### src/rtl/regfile_pkg.sv
// Shared register-file constants, the write-back queue entry type and the
// per-entry forwarding match used by the lookup path.
package regfile_pkg;
  localparam int DW   = 16;
  localparam int AW   = 4;
  localparam int NREG = 1 << AW;

  typedef struct packed {
    logic          swap;
    logic [AW-1:0] reg_a;
    logic [AW-1:0] reg_b;
    logic [DW-1:0] data_a;
    logic [DW-1:0] data_b;
  } wb_entry_t;

  typedef struct packed {
    logic          hit;
    logic [DW-1:0] data;
  } lk_res_t;

  // reg_a is tested first so a swap with reg_a==reg_b yields data_b.
  function automatic lk_res_t lookup_entry(input wb_entry_t e, input logic [AW-1:0] r);
    lk_res_t res;
    res.hit  = 1'b0;
    res.data = '0;
    if (e.reg_a == r) begin
      res.hit  = 1'b1;
      res.data = e.swap ? e.data_b : e.data_a;
    end else if (e.swap && (e.reg_b == r)) begin
      res.hit  = 1'b1;
      res.data = e.data_a;
    end
    return res;
  endfunction
endpackage

### src/rtl/wb_fifo.sv
// Circular write-back queue; every slot is exposed so the owner can run
// a forwarding search across all queued entries.
module wb_fifo
  import regfile_pkg::*;
#(
  parameter int DEPTH = 4,
  parameter int W     = $bits(wb_entry_t),
  localparam int PW   = $clog2(DEPTH)
) (
  input  logic                    clk,
  input  logic                    rst,
  input  logic                    push,
  input  logic                    pop,
  input  logic [W-1:0]            wdata,
  output logic [W-1:0]            rdata,
  output logic [PW-1:0]           head,
  output logic [PW:0]             count,
  output logic [DEPTH-1:0][W-1:0] slots
);
  logic [W-1:0]  mem [DEPTH];
  logic [PW-1:0] head_reg, tail_reg;
  logic [PW:0]   count_reg;

  // Pointers wrap naturally because DEPTH is a power of two.
  always_ff @(posedge clk or negedge rst) begin
    if (!rst) begin
      head_reg  <= '0;
      tail_reg  <= '0;
      count_reg <= '0;
    end else begin
      if (push) tail_reg <= tail_reg + 1'b1;
      if (pop)  head_reg <= head_reg + 1'b1;
      case ({push, pop})
        2'b10:   count_reg <= count_reg + 1'b1;
        2'b01:   count_reg <= count_reg - 1'b1;
        default: ;
      endcase
    end
  end

  always_ff @(posedge clk) begin
    if (push) mem[tail_reg] <= wdata;
  end

  for (genvar gi = 0; gi < DEPTH; gi++) begin : g_slot
    assign slots[gi] = mem[gi];
  end

  assign rdata = mem[head_reg];
  assign head  = head_reg;
  assign count = count_reg;
endmodule

### src/rtl/reg_writeback_ctrl.sv
// Register write-back controller: queues single/swap writes, drains one per
// cycle when the register file allows, and forwards the youngest pending value.
module reg_writeback_ctrl #(
  parameter int DEPTH = 4,
  parameter int DW    = 16,
  parameter int AW    = 4,
  localparam int PW   = $clog2(DEPTH)
) (
  input  logic          clk,
  input  logic          rst,
  input  logic          req_valid,
  output logic          req_ready,
  input  logic          req_swap,
  input  logic [AW-1:0] req_reg_a,
  input  logic [AW-1:0] req_reg_b,
  input  logic [DW-1:0] req_data_a,
  input  logic [DW-1:0] req_data_b,
  input  logic          wb_en,
  output logic          rf_wrt,
  output logic          rf_swp,
  output logic [AW-1:0] rf_reg_a,
  output logic [AW-1:0] rf_reg_b,
  output logic [DW-1:0] rf_data_a,
  output logic [DW-1:0] rf_data_b,
  input  logic [AW-1:0] lk_reg,
  output logic          lk_hit,
  output logic [DW-1:0] lk_data,
  output logic [PW:0]   pending,
  output logic          empty
);
  import regfile_pkg::*;

  localparam int EW = $bits(wb_entry_t);

  wb_entry_t                req_entry, head_entry, rf_entry;
  logic [EW-1:0]            head_raw;
  logic [DEPTH-1:0][EW-1:0] slots;
  logic [PW-1:0]            head;
  logic [PW:0]              count;
  logic                     push, pop;

  logic          rf_wrt_reg, rf_swp_reg;
  logic [AW-1:0] rf_reg_a_reg, rf_reg_b_reg;
  logic [DW-1:0] rf_data_a_reg, rf_data_b_reg;

  assign req_entry = '{swap: req_swap, reg_a: req_reg_a, reg_b: req_reg_b,
                       data_a: req_data_a, data_b: req_data_b};

  // Readiness comes from the registered count only, so a full queue refuses
  // a request even in a cycle where it also drains.
  assign req_ready = (count < (PW+1)'(DEPTH));
  assign empty     = (count == '0);
  assign pending   = count;
  assign push      = req_valid && req_ready;
  assign pop       = !empty && wb_en;

  wb_fifo #(.DEPTH(DEPTH), .W(EW)) u_fifo (
    .clk   (clk),
    .rst   (rst),
    .push  (push),
    .pop   (pop),
    .wdata (req_entry),
    .rdata (head_raw),
    .head  (head),
    .count (count),
    .slots (slots)
  );

  assign head_entry = wb_entry_t'(head_raw);

  always_ff @(posedge clk or negedge rst) begin
    if (!rst) begin
      rf_wrt_reg    <= 1'b0;
      rf_swp_reg    <= 1'b0;
      rf_reg_a_reg  <= '0;
      rf_reg_b_reg  <= '0;
      rf_data_a_reg <= '0;
      rf_data_b_reg <= '0;
    end else if (pop) begin
      rf_wrt_reg    <= 1'b1;
      rf_swp_reg    <= head_entry.swap;
      rf_reg_a_reg  <= head_entry.reg_a;
      rf_reg_b_reg  <= head_entry.reg_b;
      rf_data_a_reg <= head_entry.data_a;
      rf_data_b_reg <= head_entry.data_b;
    end else begin
      rf_wrt_reg <= 1'b0;
      rf_swp_reg <= 1'b0;
    end
  end

  assign rf_wrt    = rf_wrt_reg;
  assign rf_swp    = rf_swp_reg;
  assign rf_reg_a  = rf_reg_a_reg;
  assign rf_reg_b  = rf_reg_b_reg;
  assign rf_data_a = rf_data_a_reg;
  assign rf_data_b = rf_data_b_reg;

  assign rf_entry = '{swap: rf_swp_reg, reg_a: rf_reg_a_reg, reg_b: rf_reg_b_reg,
                      data_a: rf_data_a_reg, data_b: rf_data_b_reg};

  // Results are indexed by age: 0 is the head (oldest queued entry).
  lk_res_t                 rf_res;
  lk_res_t [DEPTH-1:0]     age_res;
  logic    [DEPTH-1:0]     age_valid;

  assign rf_res = lookup_entry(rf_entry, lk_reg);

  for (genvar gi = 0; gi < DEPTH; gi++) begin : g_age
    logic [PW-1:0] idx;
    assign idx            = head + PW'(gi);
    assign age_valid[gi]  = ((PW+1)'(gi) < count);
    assign age_res[gi]    = lookup_entry(wb_entry_t'(slots[idx]), lk_reg);
  end

  // Walk oldest to youngest so the last match seen is the youngest write.
  always_comb begin
    lk_hit  = 1'b0;
    lk_data = '0;
    if (rf_wrt_reg && rf_res.hit) begin
      lk_hit  = 1'b1;
      lk_data = rf_res.data;
    end
    for (int k = 0; k < DEPTH; k++) begin
      if (age_valid[k] && age_res[k].hit) begin
        lk_hit  = 1'b1;
        lk_data = age_res[k].data;
      end
    end
  end
endmodule

### config.mk
export PLATFORM = ihp-sg13g2
export DESIGN_NAME = reg_writeback_ctrl
export DESIGN_NICKNAME = d
export VERILOG_FILES = /design/src/rtl/regfile_pkg.sv /design/src/rtl/wb_fifo.sv /design/src/rtl/reg_writeback_ctrl.sv
export SDC_FILE = /design/constraint.sdc
export NUM_CORES = 1
export LEC_CHECK = 0
export ABC_CLOCK_PERIOD_IN_PS = 1490
export BUFFER_PORTS_ARGS = -buffer_cell sg13g2_buf_2
export CORE_ASPECT_RATIO = 2
export CORE_MARGIN = 24
export CORE_UTILIZATION = 55
export CTS_CLUSTER_DIAMETER = 30
export DETAILED_ROUTE_END_ITERATION = 7
export HOLD_SLACK_MARGIN = 0.06
export PLACE_DENSITY = 0.88
export SYNTH_ARGS = -nofsm -noshare
export SYNTH_HDL_FRONTEND = slang
export SYNTH_SLANG_ARGS = --single-unit
export TNS_END_PERCENT = 10
### constraint.sdc
create_clock -name clk -period 1.49 [get_ports clk]
set_input_delay 0.0745 -clock clk [delete_from_list [all_inputs] [get_ports clk]]
set_output_delay 0.0745 -clock clk [all_outputs]
set_load 0.02 [all_outputs]
# After elaboration in Yosys (flattened, before gate mapping)
# Memories as Yosys holds them, arrays and structs flattened.
# Index checks and enable logic that the tools add are counted.
# word_totals
register_bits	49
ram_bits	164
elab_cells	90
memories	1
# op_classes
add_sub_neg	6
magnitude_cmp	9
eq_ne	12
mux	38
reduce_logical	15
# mem_list
name	depth	word_bits	read_ports	rd_ports_with_merged_regs	write_ports	line	rtl
u_fifo.mem	4	41	5	0	1	wb_fifo.sv:20	logic [W-1:0] mem [DEPTH];
# ops
operator	count
41-bit binary-select mux with 2-bit select	4
17-bit two-way mux	10
41-bit two-way mux	4
16-bit two-way mux	10
4-bit equality test	10
1-bit logical AND	12
2-bit by 3-bit less-than comparator with 1-bit output (second input constant)	4
1-bit two-way mux	9
1-bit by 3-bit less-than comparator with 1-bit output (first input constant)	2
2-bit by 3-bit less-than comparator with 1-bit output (first input constant)	2
3-bit one-hot mux with 2 select lines	1
2-bit by 1-bit adder with 2-bit output (second input constant)	2
2-bit adder (second input constant)	2
3-bit by 1-bit adder with 3-bit output (second input constant)	1
3-bit zero test	1
3-bit less-than comparator (second input constant)	1
3-bit by 1-bit subtractor with 3-bit output (second input constant)	1
2-bit by 1-bit equality test with 1-bit output (second input constant)	1
2-bit equality test (second input constant)	1
2-bit nonzero test	1
1-bit zero test	1

# Longest topological paths before layout
# Gate-level depths: netlist (run 1).
# depth
depth_word	11
ltp_mapped	14
depth_no_buf	9

# By module
# A second synthesis (run 1) with hierarchy kept.
# unflattened
cells_unflattened	1101
area_unflattened_um2	26848.8
# by_module_without_submodules
module	n_inst	cells_per_inst	area_each_um2	seq_area_each_um2
wb_fifo	1	428	13635.2	8377.1
reg_writeback_ctrl	1	673	13213.7	2057.5

# Worst setup path before layout (run 1)
# OpenSTA, ideal clock, no wires.
# synth_timing
path_type	register -> output
from	register u_fifo.head_reg[1] (netlist: u_fifo.head[1])
to	output port lk_data[3]
t_arrival_ns	1.683
required_time_ns	1.416
setup_slack_ns	-0.268
stages_incl_launch_ff	14
n_path_buf	5
cell_sequence	dfrbpq_1 -> buf_16 -> buf_16 -> buf_16 -> mux4_1 -> xor2_1 -> nor3_2 -> nand4_1 -> o21ai_1 -> buf_8 -> buf_16 -> a22oi_1 -> and3_1 -> nor4_2
# synth_between
elab_chain_cells	11
word_cells_on_any_way	43
# synth_lines
item	line	rtl
start: declaration	wb_fifo.sv:21	logic [PW-1:0] head_reg, tail_reg;
start signal: assignment	wb_fifo.sv:32	if (pop) head_reg <= head_reg + 1'b1;
2-bit by 1-bit adder with 2-bit output / 41-bit binary-select mux with 2-bit select (equally long branches)	reg_writeback_ctrl.sv:111, reg_writeback_ctrl.sv:113	
41-bit binary-select mux with 2-bit select / 41-bit two-way mux (equally long branches)	reg_writeback_ctrl.sv:113	assign age_res[gi] = lookup_entry(wb_entry_t'(slots[idx]), lk_reg);
41-bit two-way mux (implied by the code) / 4-bit equality test (equally long branches)	reg_writeback_ctrl.sv:113, regfile_pkg.sv:29	
4-bit equality test / 1-bit logical AND (equally long branches)	regfile_pkg.sv:29	end else if (e.swap && (e.reg_b == r)) begin
1-bit logical AND / 17-bit two-way mux (equally long branches)	regfile_pkg.sv:29	
17-bit two-way mux, on equally long branches	regfile_pkg.sv:29, regfile_pkg.sv:26	
17-bit two-way mux / 1-bit logical AND (equally long branches)	regfile_pkg.sv:26, reg_writeback_ctrl.sv:125	
1-bit logical AND / 16-bit two-way mux (equally long branches)	reg_writeback_ctrl.sv:125	if (age_valid[k] && age_res[k].hit) begin
16-bit two-way mux (2 in series)	reg_writeback_ctrl.sv:125	
16-bit two-way mux (*)	reg_writeback_ctrl.sv:125	
end: declaration	reg_writeback_ctrl.sv:27	output logic [DW-1:0] lk_data,
# Every way passes the cells marked *; elsewhere a longest branch is shown, timed or not. The select of a mux whose other input is x is not followed.

# Worst setup path after layout (run 1)
# layout_timing
from	register u_fifo.head_reg[1] (netlist: u_fifo.head[1])
to	output port lk_data[13]
# Same word-level chain as after synthesis.

==> results.json, run 1 <==
{
  "grt_use_metal2_pct": 33.8,
  "viasPerCell": 7.04,
  "cp_num_buf_inv": 9,
  "overflow": 0,
  "cts_made_buffers": 47,
  "fin_worst_skew_ns": 0.00985,
  "fp.dieH_um": 351,
  "cpLargestDelayFamily": "buffers and inverters",
  "crit_chain": "buf_16 > buf_8 > buf_1 > mux2_1 > xnor2_1 > and4_2 > nand4_1 > o21ai_1 > buf_2 > buf_1 > buf_1 > buf_1 > buf_1 > or4_1 > a21oi_1 > or3_1 > buf_8",
  "power_frac_comb_pct": 49.8,
  "synth.area.top_cells": "dfrbpq_1 (41%), mux2_1 (30%), mux4_1 (6.6%), xnor2_1 (2.3%), nor2_1 (2.2%)",
  "grt_pass1_vias": 12500,
  "grt_use_metal3_pct": 15.7,
  "dr.pass1.iters": 5,
  "ioPinCount": 113,
  "fanout_violations": 0,
  "cts_num_sinks": 213,
  "yosysTopAreaCell": "dfrbpq_1",
  "path_class": "reg -> out",
  "maxCapViolations": 0,
  "nets": 1864,
  "clk_pin_slew_worst_paths_ns": 0.02,
  "busiest_layer": "Metal2",
  "first_iter_violations": 1315,
  "diodes": 0,
  "clk-insertion-delay-late_ns": 0.27,
  "vias": 12900,
  "largest_reg_flops": 164,
  "place_hpwl_um": 46500,
  "switching_power_mw": 13.9,
  "dp.cells": 1704,
  "start_util_pct": 56.0,
  "p_sw_share_pct": 32.6,
  "port_buffers": 112,
  "worst_pin_slew_ns": 0.330,
  "setup_violations": 38,
  "leakagePower_nw": 1080,
  "gp_congestion": 0.534,
  "ir_worst_vdd_mv": 24.1,
  "die_area_um2": 70100,
  "crit_required_ns": 1.42,
  "power_mw": 42.6,
  "outcome": "finished with violations",
  "synth_sequential_area_ratio_pct": 41.3,
  "wl_metal4_um": 11200,
  "grt_pass1_wl_um": 99600,
  "internal_power_mw": 28.7,
  "timing.fmax_mhz": 416,
  "syn-mean-instance-area_um2": 21.4,
  "setup_ws_ns": -0.916,
  "critPathMostFrequentCell": "buf_1",
  "worstSetupEndpointType": "output port",
  "rows": 79,
  "core-area_um2": 45200,
  "ant_nets": 0,
  "grt_max_degree": 9,
  "fin_crit_ns": 2.41,
  "cts_buffer_depth": 3,
  "synth_top_cell_area_share_pct": 41.3,
  "hp-class": "in -> async",
  "fin_util_pct": 74.8,
  "fp.dieW_um": 200,
  "taps": 0,
  "cts_tree": "done",
  "metal2_length_um": 34700,
  "finalHoldViolCount": 0,
  "synth_ff_type": "dfrbpq_1",
  "violations": "setup timing",
  "path_max_fanout": 8,
  "drcViolationCount": 0,
  "syn_to_final_growth_pct": 33.5,
  "rsz0062_at_grt": "true",
  "ys_types": 39,
  "wirelength_um": 70600,
  "grt_usage_pct": 12.9,
  "wl_metal3_um": 24500,
  "layout-drive-gt1-share_pct": 19.0,
  "startpoint_type": "flop",
  "finalNonFillerCells": 1840,
  "max_stage_delay_ns": 0.23,
  "finalMaxSlewViolations": 0,
  "routedWlPerCell_um": 38.4,
  "yosysWarningCount": 1,
  "cts-root-buf": "buf_16",
  "synth_area_um2": 25300,
  "critical-path-slowest-cell": "and4_2",
  "metal4_usage_pct": 4.47,
  "cts_htree_levels": 3,
  "critPathArrivalTime_ns": 2.33,
  "syn_inst": 1183,
  "antenna_found_initial": 0,
  "relSlewSlack_pct": 86.8,
  "synth-seq-cells": 213,
  "p_per_area_nw_per_um2": 1260,
  "seqPwrFrac_pct": 31.5,
  "finalCritPeriodShare_pct": 161,
  "clkPwrFrac_pct": 18.8
}
-- timing repair --
action                                 4_1_cts  5_1_grt
endpoints found under the hold margin      165        0
gates resized for setup                     55       40
hold buffers                                42        0
gates cloned                                 0        0
setup buffers                               14        6
setup endpoints to repair                   48       71
pin swaps                                   23       18
-- logic make-up after synthesis --
logic type	after synthesis	synth area share, %
multiplexers	471	37.3
AND/OR/NAND/NOR	215	8.72
flip-flops	213	41.3
other	1	0.0287
buffers and inverters	138	6.04
XOR/XNOR	50	2.87
AO/OA/AOI/OAI	95	3.73
-- synth_stat cells, types with 6 or more instances --
master and count:
mux2_1 423, dfrbpq_1 213, nor2_1 75, buf_1 57, mux4_1 44, xnor2_1 40
a22oi_1 36, buf_2 35, o21ai_1 32, a21oi_1 23, buf_4 18, nand2b_1 18
nand3b_1 18, nand2_1 17, nor4_2 16, and3_1 15, and2_1 14, buf_8 12
inv_1 10, xor2_1 10, nand4_1 8, and4_1 7, nor2b_1 7, nor3_1 6
-- final timing paths --
| kind | start | endpoint | slack (ns) | cells past startpoint |
|---|---|---|---|---|
| setup / recovery | u_fifo.head[1] | lk_data[13] | -0.92 | 17 |
| max in group asynchronous | rst | rf_data_a[15] | 0.98 | 3 |
| hold / removal | rst | rf_data_a[9] | 0.1 | 1 |
| setup reg to reg | u_fifo.head[1] | rf_data_b[8] | -0.20 | 10 |
| hold reg to reg | u_fifo.tail_reg[0] | u_fifo.tail_reg[0] | 0.32 | 1 |
| min in group clk | req_valid | u_fifo.count[2] | 0.15 | 5 |
-- power groups by stage --
stage          sequential (mW)  clock [mW]  combinational (mW)
2_1_floorplan             12.9           0                12.9
3_3_place_gp              13.1           0                18.3
3_5_place_dp              13.3           0                18.9
4_1_cts                   13.3        7.95                19.8
5_1_grt                   13.6        8.21                22.3
6_report                  13.4        8.01                21.2
-- placed cells by master, fill, tap and decap left out, types with 4 or more instances in the layout --
master,n
mux2_1,423
buf_1,259
dfrbpq_1,211
tiehi,164
buf_2,148
nor2_1,73
buf_8,68
buf_16,59
mux4_1,44
dlygate4sd3_1,42
xnor2_1,40
a22oi_1,36
o21ai_1,32
buf_4,29
a21oi_1,21
inv_1,18
nand2b_1,18
nand3b_1,18
nand2_1,17
nor4_2,16
and3_1,15
and2_1,12
xor2_1,10
nand4_1,8
nor2b_1,7
inv_2,6
and4_1,5
nor3_1,5
or4_1,4
mux2_2,4
-- layout make-up --
cell class	count	area, µm²
Multi-Input combinational cell	831	13300
Fill cell	1549	11400
Sequential cell	213	10400
Timing Repair Buffer	546	5980
Clock buffer	59	2630
Tie cell	164	1190
Clock inverter	15	103
Inverter	12	70.8
-- worst register-to-register path, delay by kind of cell (launching register included) --
family | cells | stage delay [ns]
buffers and inverters | 7 | 0.89
multiplexers | 3 | 0.49
flip-flops | 1 | 0.20
-- stage by stage --
step	hold WS [ns]	cell area [µm²]	setup slack, ns	TNS (ns)
floorplan	0.170	26500	-0.183	-2.93
global placement	0.288	29600	-0.540	-14.05
detailed placement	0.291	29600	-0.618	-16.43
CTS	0.0630	33400	-0.875	-17.47
global route	0.0633	33800	-1.03	-19.10
finish	0.0977	33800	-0.916	-15.59
-- per-layer routing --
layer,part of all wire (%),vias up
Metal4,16,40
Metal5,0.23,-
Metal3,35,1197
Metal2,49,6034
Metal1,-,5676
(Power assumes the default switching activity.)
==> run 2: changes to the inputs <==
ABC_CLOCK_PERIOD_IN_PS = 2800   (was 1490)
CORE_UTILIZATION = 60   (was 55)
CTS_BUF_LIST = sg13g2_buf_4   (was unset)
MAX_ROUTING_LAYER = Metal4   (was unset)
PLACE_DENSITY = 0.91   (was 0.88)
clock period = 2.8 ns   (was 1.49 ns; I/O delays follow)
==> results.json, run 2 (synthesis results as in run 1) <==
{
  "outcome": "complete, no violations",
  "worst_pin_slew_ns": 0.662,
  "setup_ws_ns": 0.148,
  "cts_made_buffers": 47,
  "ant_nets": 0,
  "grt_pass1_vias": 10600,
  "reg2reg_to": "u_fifo.mem[3][18]",
  "hp-class": "reg -> reg",
  "fp.dieW_um": 193,
  "hold_start": "rf_reg_a[1]",
  "largest_reg_flops": 164,
  "syn_to_final_growth_pct": 14.2,
  "fill_cells": 1799,
  "gp_congestion": 0.617,
  "holdPathStages": 2,
  "critPathMostFrequentCell": "buf_1",
  "port_buffers": 112,
  "rsz0062_at_grt": "false",
  "path_class": "reg -> out",
  "cts_buffer_depth": 3,
  "timing.rr.start": "u_fifo.count[2]",
  "first_iter_violations": 859,
  "die_area_um2": 65300,
  "cts_num_sinks": 213,
  "setup_violations": 0,
  "core-area_um2": 41600,
  "metal2_length_um": 29500,
  "rows": 76,
  "ioPinCount": 113,
  "r2r_cells": 6,
  "hold_end": "rf_reg_a[1]",
  "cts_htree_levels": 3,
  "dpl_cell_area_um2": 27000,
  "place_hpwl_um": 42300,
  "finalMaxSlewViolations": 0,
  "timing.fmax_mhz": 377,
  "fanout_violations": 0,
  "viasPerCell": 6.75,
  "fin_worst_skew_ns": 0.0215,
  "fin_util_pct": 69.3,
  "fp.dieH_um": 338,
  "max_stage_delay_ns": 0.24,
  "p_per_area_nw_per_um2": 610,
  "routedWlPerCell_um": 33.9,
  "grt_pass1_wl_um": 80200,
  "whs_ns": 0.314,
  "crit_chain": "buf_4 > buf_1 > mux2_1 > xnor2_1 > and4_1 > nand4_1 > o21ai_1 > nand2b_2 > buf_8 > buf_1 > a21oi_1 > nor4_2 > buf_2",
  "preCtsSetupSlack_ns": 0.257,
  "critPathArrivalTime_ns": 2.51,
  "cts_tree": "done",
  "maxCapViolations": 0,
  "clk_pin_slew_worst_paths_ns": 0.05,
  "crit_required_ns": 2.66,
  "startpoint_type": "flop",
  "worstSetupEndpointType": "output port",
  "diodes": 0,
  "path_max_fanout": 8,
  "dr.pass1.iters": 5,
  "tns_ns": 0,
  "cts-root-buf": "buf_4",
  "wl_metal4_um": 4420,
  "start_util_pct": 60.7,
  "ir_worst_vdd_mv": 11.8,
  "wl_metal3_um": 20000,
  "final_cell_mix": "mux2_1 (423), dfrbpq_1 (211), tiehi (164)",
  "fin_crit_ns": 2.65,
  "top_layer": "Metal4",
  "final_common_cell": "mux2_1",
  "r2r_setup_slack_ns": 0.87,
  "critical-path-slowest-cell": "dfrbpq_2",
  "taps": 0,
  "layout-drive-gt1-share_pct": 16.0,
  "grt_max_degree": 9,
  "overflow": 0,
  "finalHoldViolCount": 0,
  "finalCritPeriodShare_pct": 94.7,
  "clk-insertion-delay-late_ns": 0.39,
  "grt_usage_pct": 15.1,
  "drcViolationCount": 0,
  "nets": 1612,
  "relSlewSlack_pct": 73.6,
  "vias": 10700,
  "dp.cells": 1461,
  "leakagePower_nw": 1000,
  "power_mw": 17.6,
  "finalNonFillerCells": 1590,
  "antenna_found_initial": 0,
  "fin_area_um2": 28900,
  "wirelength_um": 53900
}
-- run 2: worst max-delay path, delay by kind of cell, from the launching register on --
family	cells	cell delay (ns)
simple gates	4	0.75
buf+inv	5	0.65
flops	1	0.24
mux	1	0.19
compound gates	2	0.19
xor+xnor	1	0.10
-- run 2: cell type report --
type	instances	area [µm²]	area share, %
multi-input combinational	831	13300	46.1
sequential	213	10400	36.2
timing repair buffer	294	2920	10.1
tie	164	1190	4.12
clock buffer	49	711	2.46
clock inverter	27	225	0.779
inverter	12	68.9	0.239
-- run 2: worst max path at each step --
stage	startpoint	end	slack [ns]	cells after the start
after floorplan	u_fifo.head[1]	lk_data[3]	0.98	13
after global placement	u_fifo.head[1]	lk_data[1]	0.33	11
after detailed placement	u_fifo.head[1]	lk_data[1]	0.26	11
after CTS	u_fifo.head[1]	lk_data[2]	0.003	13
after global routing	u_fifo.head[1]	lk_data[8]	0.02	12
final	u_fifo.head[1]	lk_data[4]	0.15	13
-- run 2: timing repair --
item | 4_1_cts | 5_1_grt
resized for setup | 8 | 20
setup endpoints to repair | 15 | 16
hold endpoints to repair | 168 | 0
setup buffers | 8 | 1
hold buffers | 44 | 0
pin swaps | 4 | 1
gates cloned | 0 | 0
-- run 2: power by group --
| group | switching (mW) | internal, mW |
|---|---|---|
| Clock | 0.824 | 0.707 |
| Sequential | 0.937 | 6.17 |
| Combinational | 4.13 | 4.83 |
| Total | 5.89 | 11.7 |
-- run 2: metal layers --
layer   vias to the layer above  track usage (%)
Metal2                     4982             30.1
Metal3                      592             14.1
Metal4                        0             1.28
Metal5                        -                -
Metal1                     5152                -
==> run 3: changes to the inputs <==
RECOVER_POWER = 100   (was unset)
==> results.json, run 3 (synthesis results as in run 1) <==
{
  "fin_crit_ns": 2.63,
  "cts_tree": "done",
  "die_area_um2": 65300,
  "finalCritPeriodShare_pct": 94.0,
  "cts_made_buffers": 47,
  "start_util_pct": 60.7,
  "viasPerCell": 6.76,
  "port_buffers": 112,
  "rows": 76,
  "fp.dieW_um": 193,
  "cts_htree_levels": 3,
  "fin_util_pct": 69.0,
  "max_stage_delay_ns": 0.24,
  "critPathMostFrequentCell": "buf_1",
  "wirelength_um": 53800,
  "final_cell_mix": "mux2_1 (424), dfrbpq_1 (211), tiehi (164)",
  "ir_worst_vdd_mv": 12.3,
  "vias": 10800,
  "ant_nets": 0,
  "dr.pass1.iters": 5,
  "taps": 0,
  "fp.dieH_um": 338,
  "finalMaxSlewViolations": 0,
  "leakagePower_nw": 1000,
  "critical-path-slowest-cell": "dfrbpq_2",
  "gp_congestion": 0.617,
  "path_max_fanout": 7,
  "largest_reg_flops": 164,
  "grt_usage_pct": 15.1,
  "layout-drive-gt1-share_pct": 12.0,
  "fin_worst_skew_ns": 0.0200,
  "r2r_cells": 6,
  "startpoint_type": "flop",
  "timing.fmax_mhz": 380,
  "routedWlPerCell_um": 33.8,
  "clk-insertion-delay-late_ns": 0.38,
  "path_class": "reg -> out",
  "cts-root-buf": "buf_4",
  "finalNonFillerCells": 1590,
  "power_mw": 17.5,
  "outcome": "complete, no violations",
  "hp-class": "reg -> reg",
  "diodes": 0,
  "finalHoldViolCount": 0,
  "grt_pass1_vias": 10600,
  "holdPathStages": 2,
  "ioPinCount": 113,
  "tns_ns": 0,
  "maxCapViolations": 0,
  "first_iter_violations": 862,
  "worstSetupEndpointType": "output port",
  "core-area_um2": 41600,
  "final_common_cell": "mux2_1",
  "cts_buffer_depth": 3,
  "cts_num_sinks": 213,
  "metal2_length_um": 29300,
  "crit_chain": "buf_4 > buf_1 > mux2_1 > xnor2_1 > and4_1 > nand4_1 > o21ai_1 > nor4_2 > buf_1 > buf_1 > and3_1 > nor4_2 > buf_1",
  "crit_required_ns": 2.66,
  "wl_metal4_um": 4420,
  "grt_max_degree": 9,
  "overflow": 0,
  "critPathArrivalTime_ns": 2.49,
  "drcViolationCount": 0,
  "place_hpwl_um": 42300,
  "nets": 1612,
  "setup_violations": 0,
  "clk_pin_slew_worst_paths_ns": 0.05,
  "worst_pin_slew_ns": 0.655,
  "dp.cells": 1461,
  "rsz0062_at_grt": "false",
  "wl_metal3_um": 20100,
  "syn_to_final_growth_pct": 13.7,
  "fill_cells": 1827,
  "grt_pass1_wl_um": 80200,
  "p_per_area_nw_per_um2": 608,
  "fanout_violations": 0,
  "relSlewSlack_pct": 73.9,
  "antenna_found_initial": 0,
  "whs_ns": 0.309
}
## run 3: changes by cell type in the layout (fill, tap and decap cells not counted)
cell | previous run | this run
buf_1 | 92 | 153
buf_2 | 149 | 89
buf_4 | 52 | 51
inv_1 | 20 | 21
inv_2 | 8 | 7
mux2_1 | 423 | 424
mux2_2 | 4 | 3
## run 3: area by class of cell
type	instances	area [µm²]	share of cell area, %
Tie cell	164	1190	4.14
Sequential cell	213	10400	36.3
Multi-Input combinational cell	831	13300	46.3
Clock inverter	27	225	0.783
Inverter	12	67.1	0.234
Timing Repair Buffer	294	2810	9.76
Clock buffer	49	711	2.47
## run 3: power breakdown
group | switching, mW | internal (mW)
clock | 0.824 | 0.707
sequential | 0.933 | 6.17
combinational | 4.11 | 4.72
## run 3: critical path: cells and delay by family (launching register included)
family | cells | cell delay, ns
simple gates | 5 | 0.74
buf+inv | 5 | 0.70
flops | 1 | 0.24
mux | 1 | 0.19
compound gates | 1 | 0.13
xor+xnor | 1 | 0.11
## run 3: routing by layer
| layer | vias up | share of wire [%] | GRT usage, % |
|---|---|---|---|
| Metal3 | 591 | 37 | 14.1 |
| Metal1 | 5148 | - | - |
| Metal4 | 0 | 8.2 | 1.28 |
| Metal5 | - | 0 | - |
| Metal2 | 5011 | 55 | 30.1 |
## run 3: through the flow
stage               worst slack (ns)  instance area, µm²
finish                         0.168               28700
global route                  0.0189               28700
CTS                          0.00281               28800
detailed placement             0.257               27000
global placement               0.326               27000
floorplan                      0.977               26500
## run 3: what timing repair did
action / CTS / global route
cloned: 0 / 0
endpoints found under the setup margin: 15 / 16
setup buffers: 8 / 1
endpoints found under the hold margin: 168 / 0
resized for setup: 8 / 20
hold buffers: 44 / 0
pin swaps: 4 / 1
## run 3: path summary, 6_finish.rpt
kind | startpoint | to | slack [ns]
worst min-delay path | rf_reg_b[1] | rf_reg_b[1] | 0.31
min in group asynchronous | rst | rf_reg_a[3] | 0.41
max in group asynchronous | rst | u_fifo.head[1] | 1.53
worst min register to register | rf_reg_b[1] | rf_reg_b[1] | 0.31
worst max register to register | u_fifo.count[2] | u_fifo.mem[3][31] | 0.75
worst max-delay path | u_fifo.head[1] | lk_data[6] | 0.17
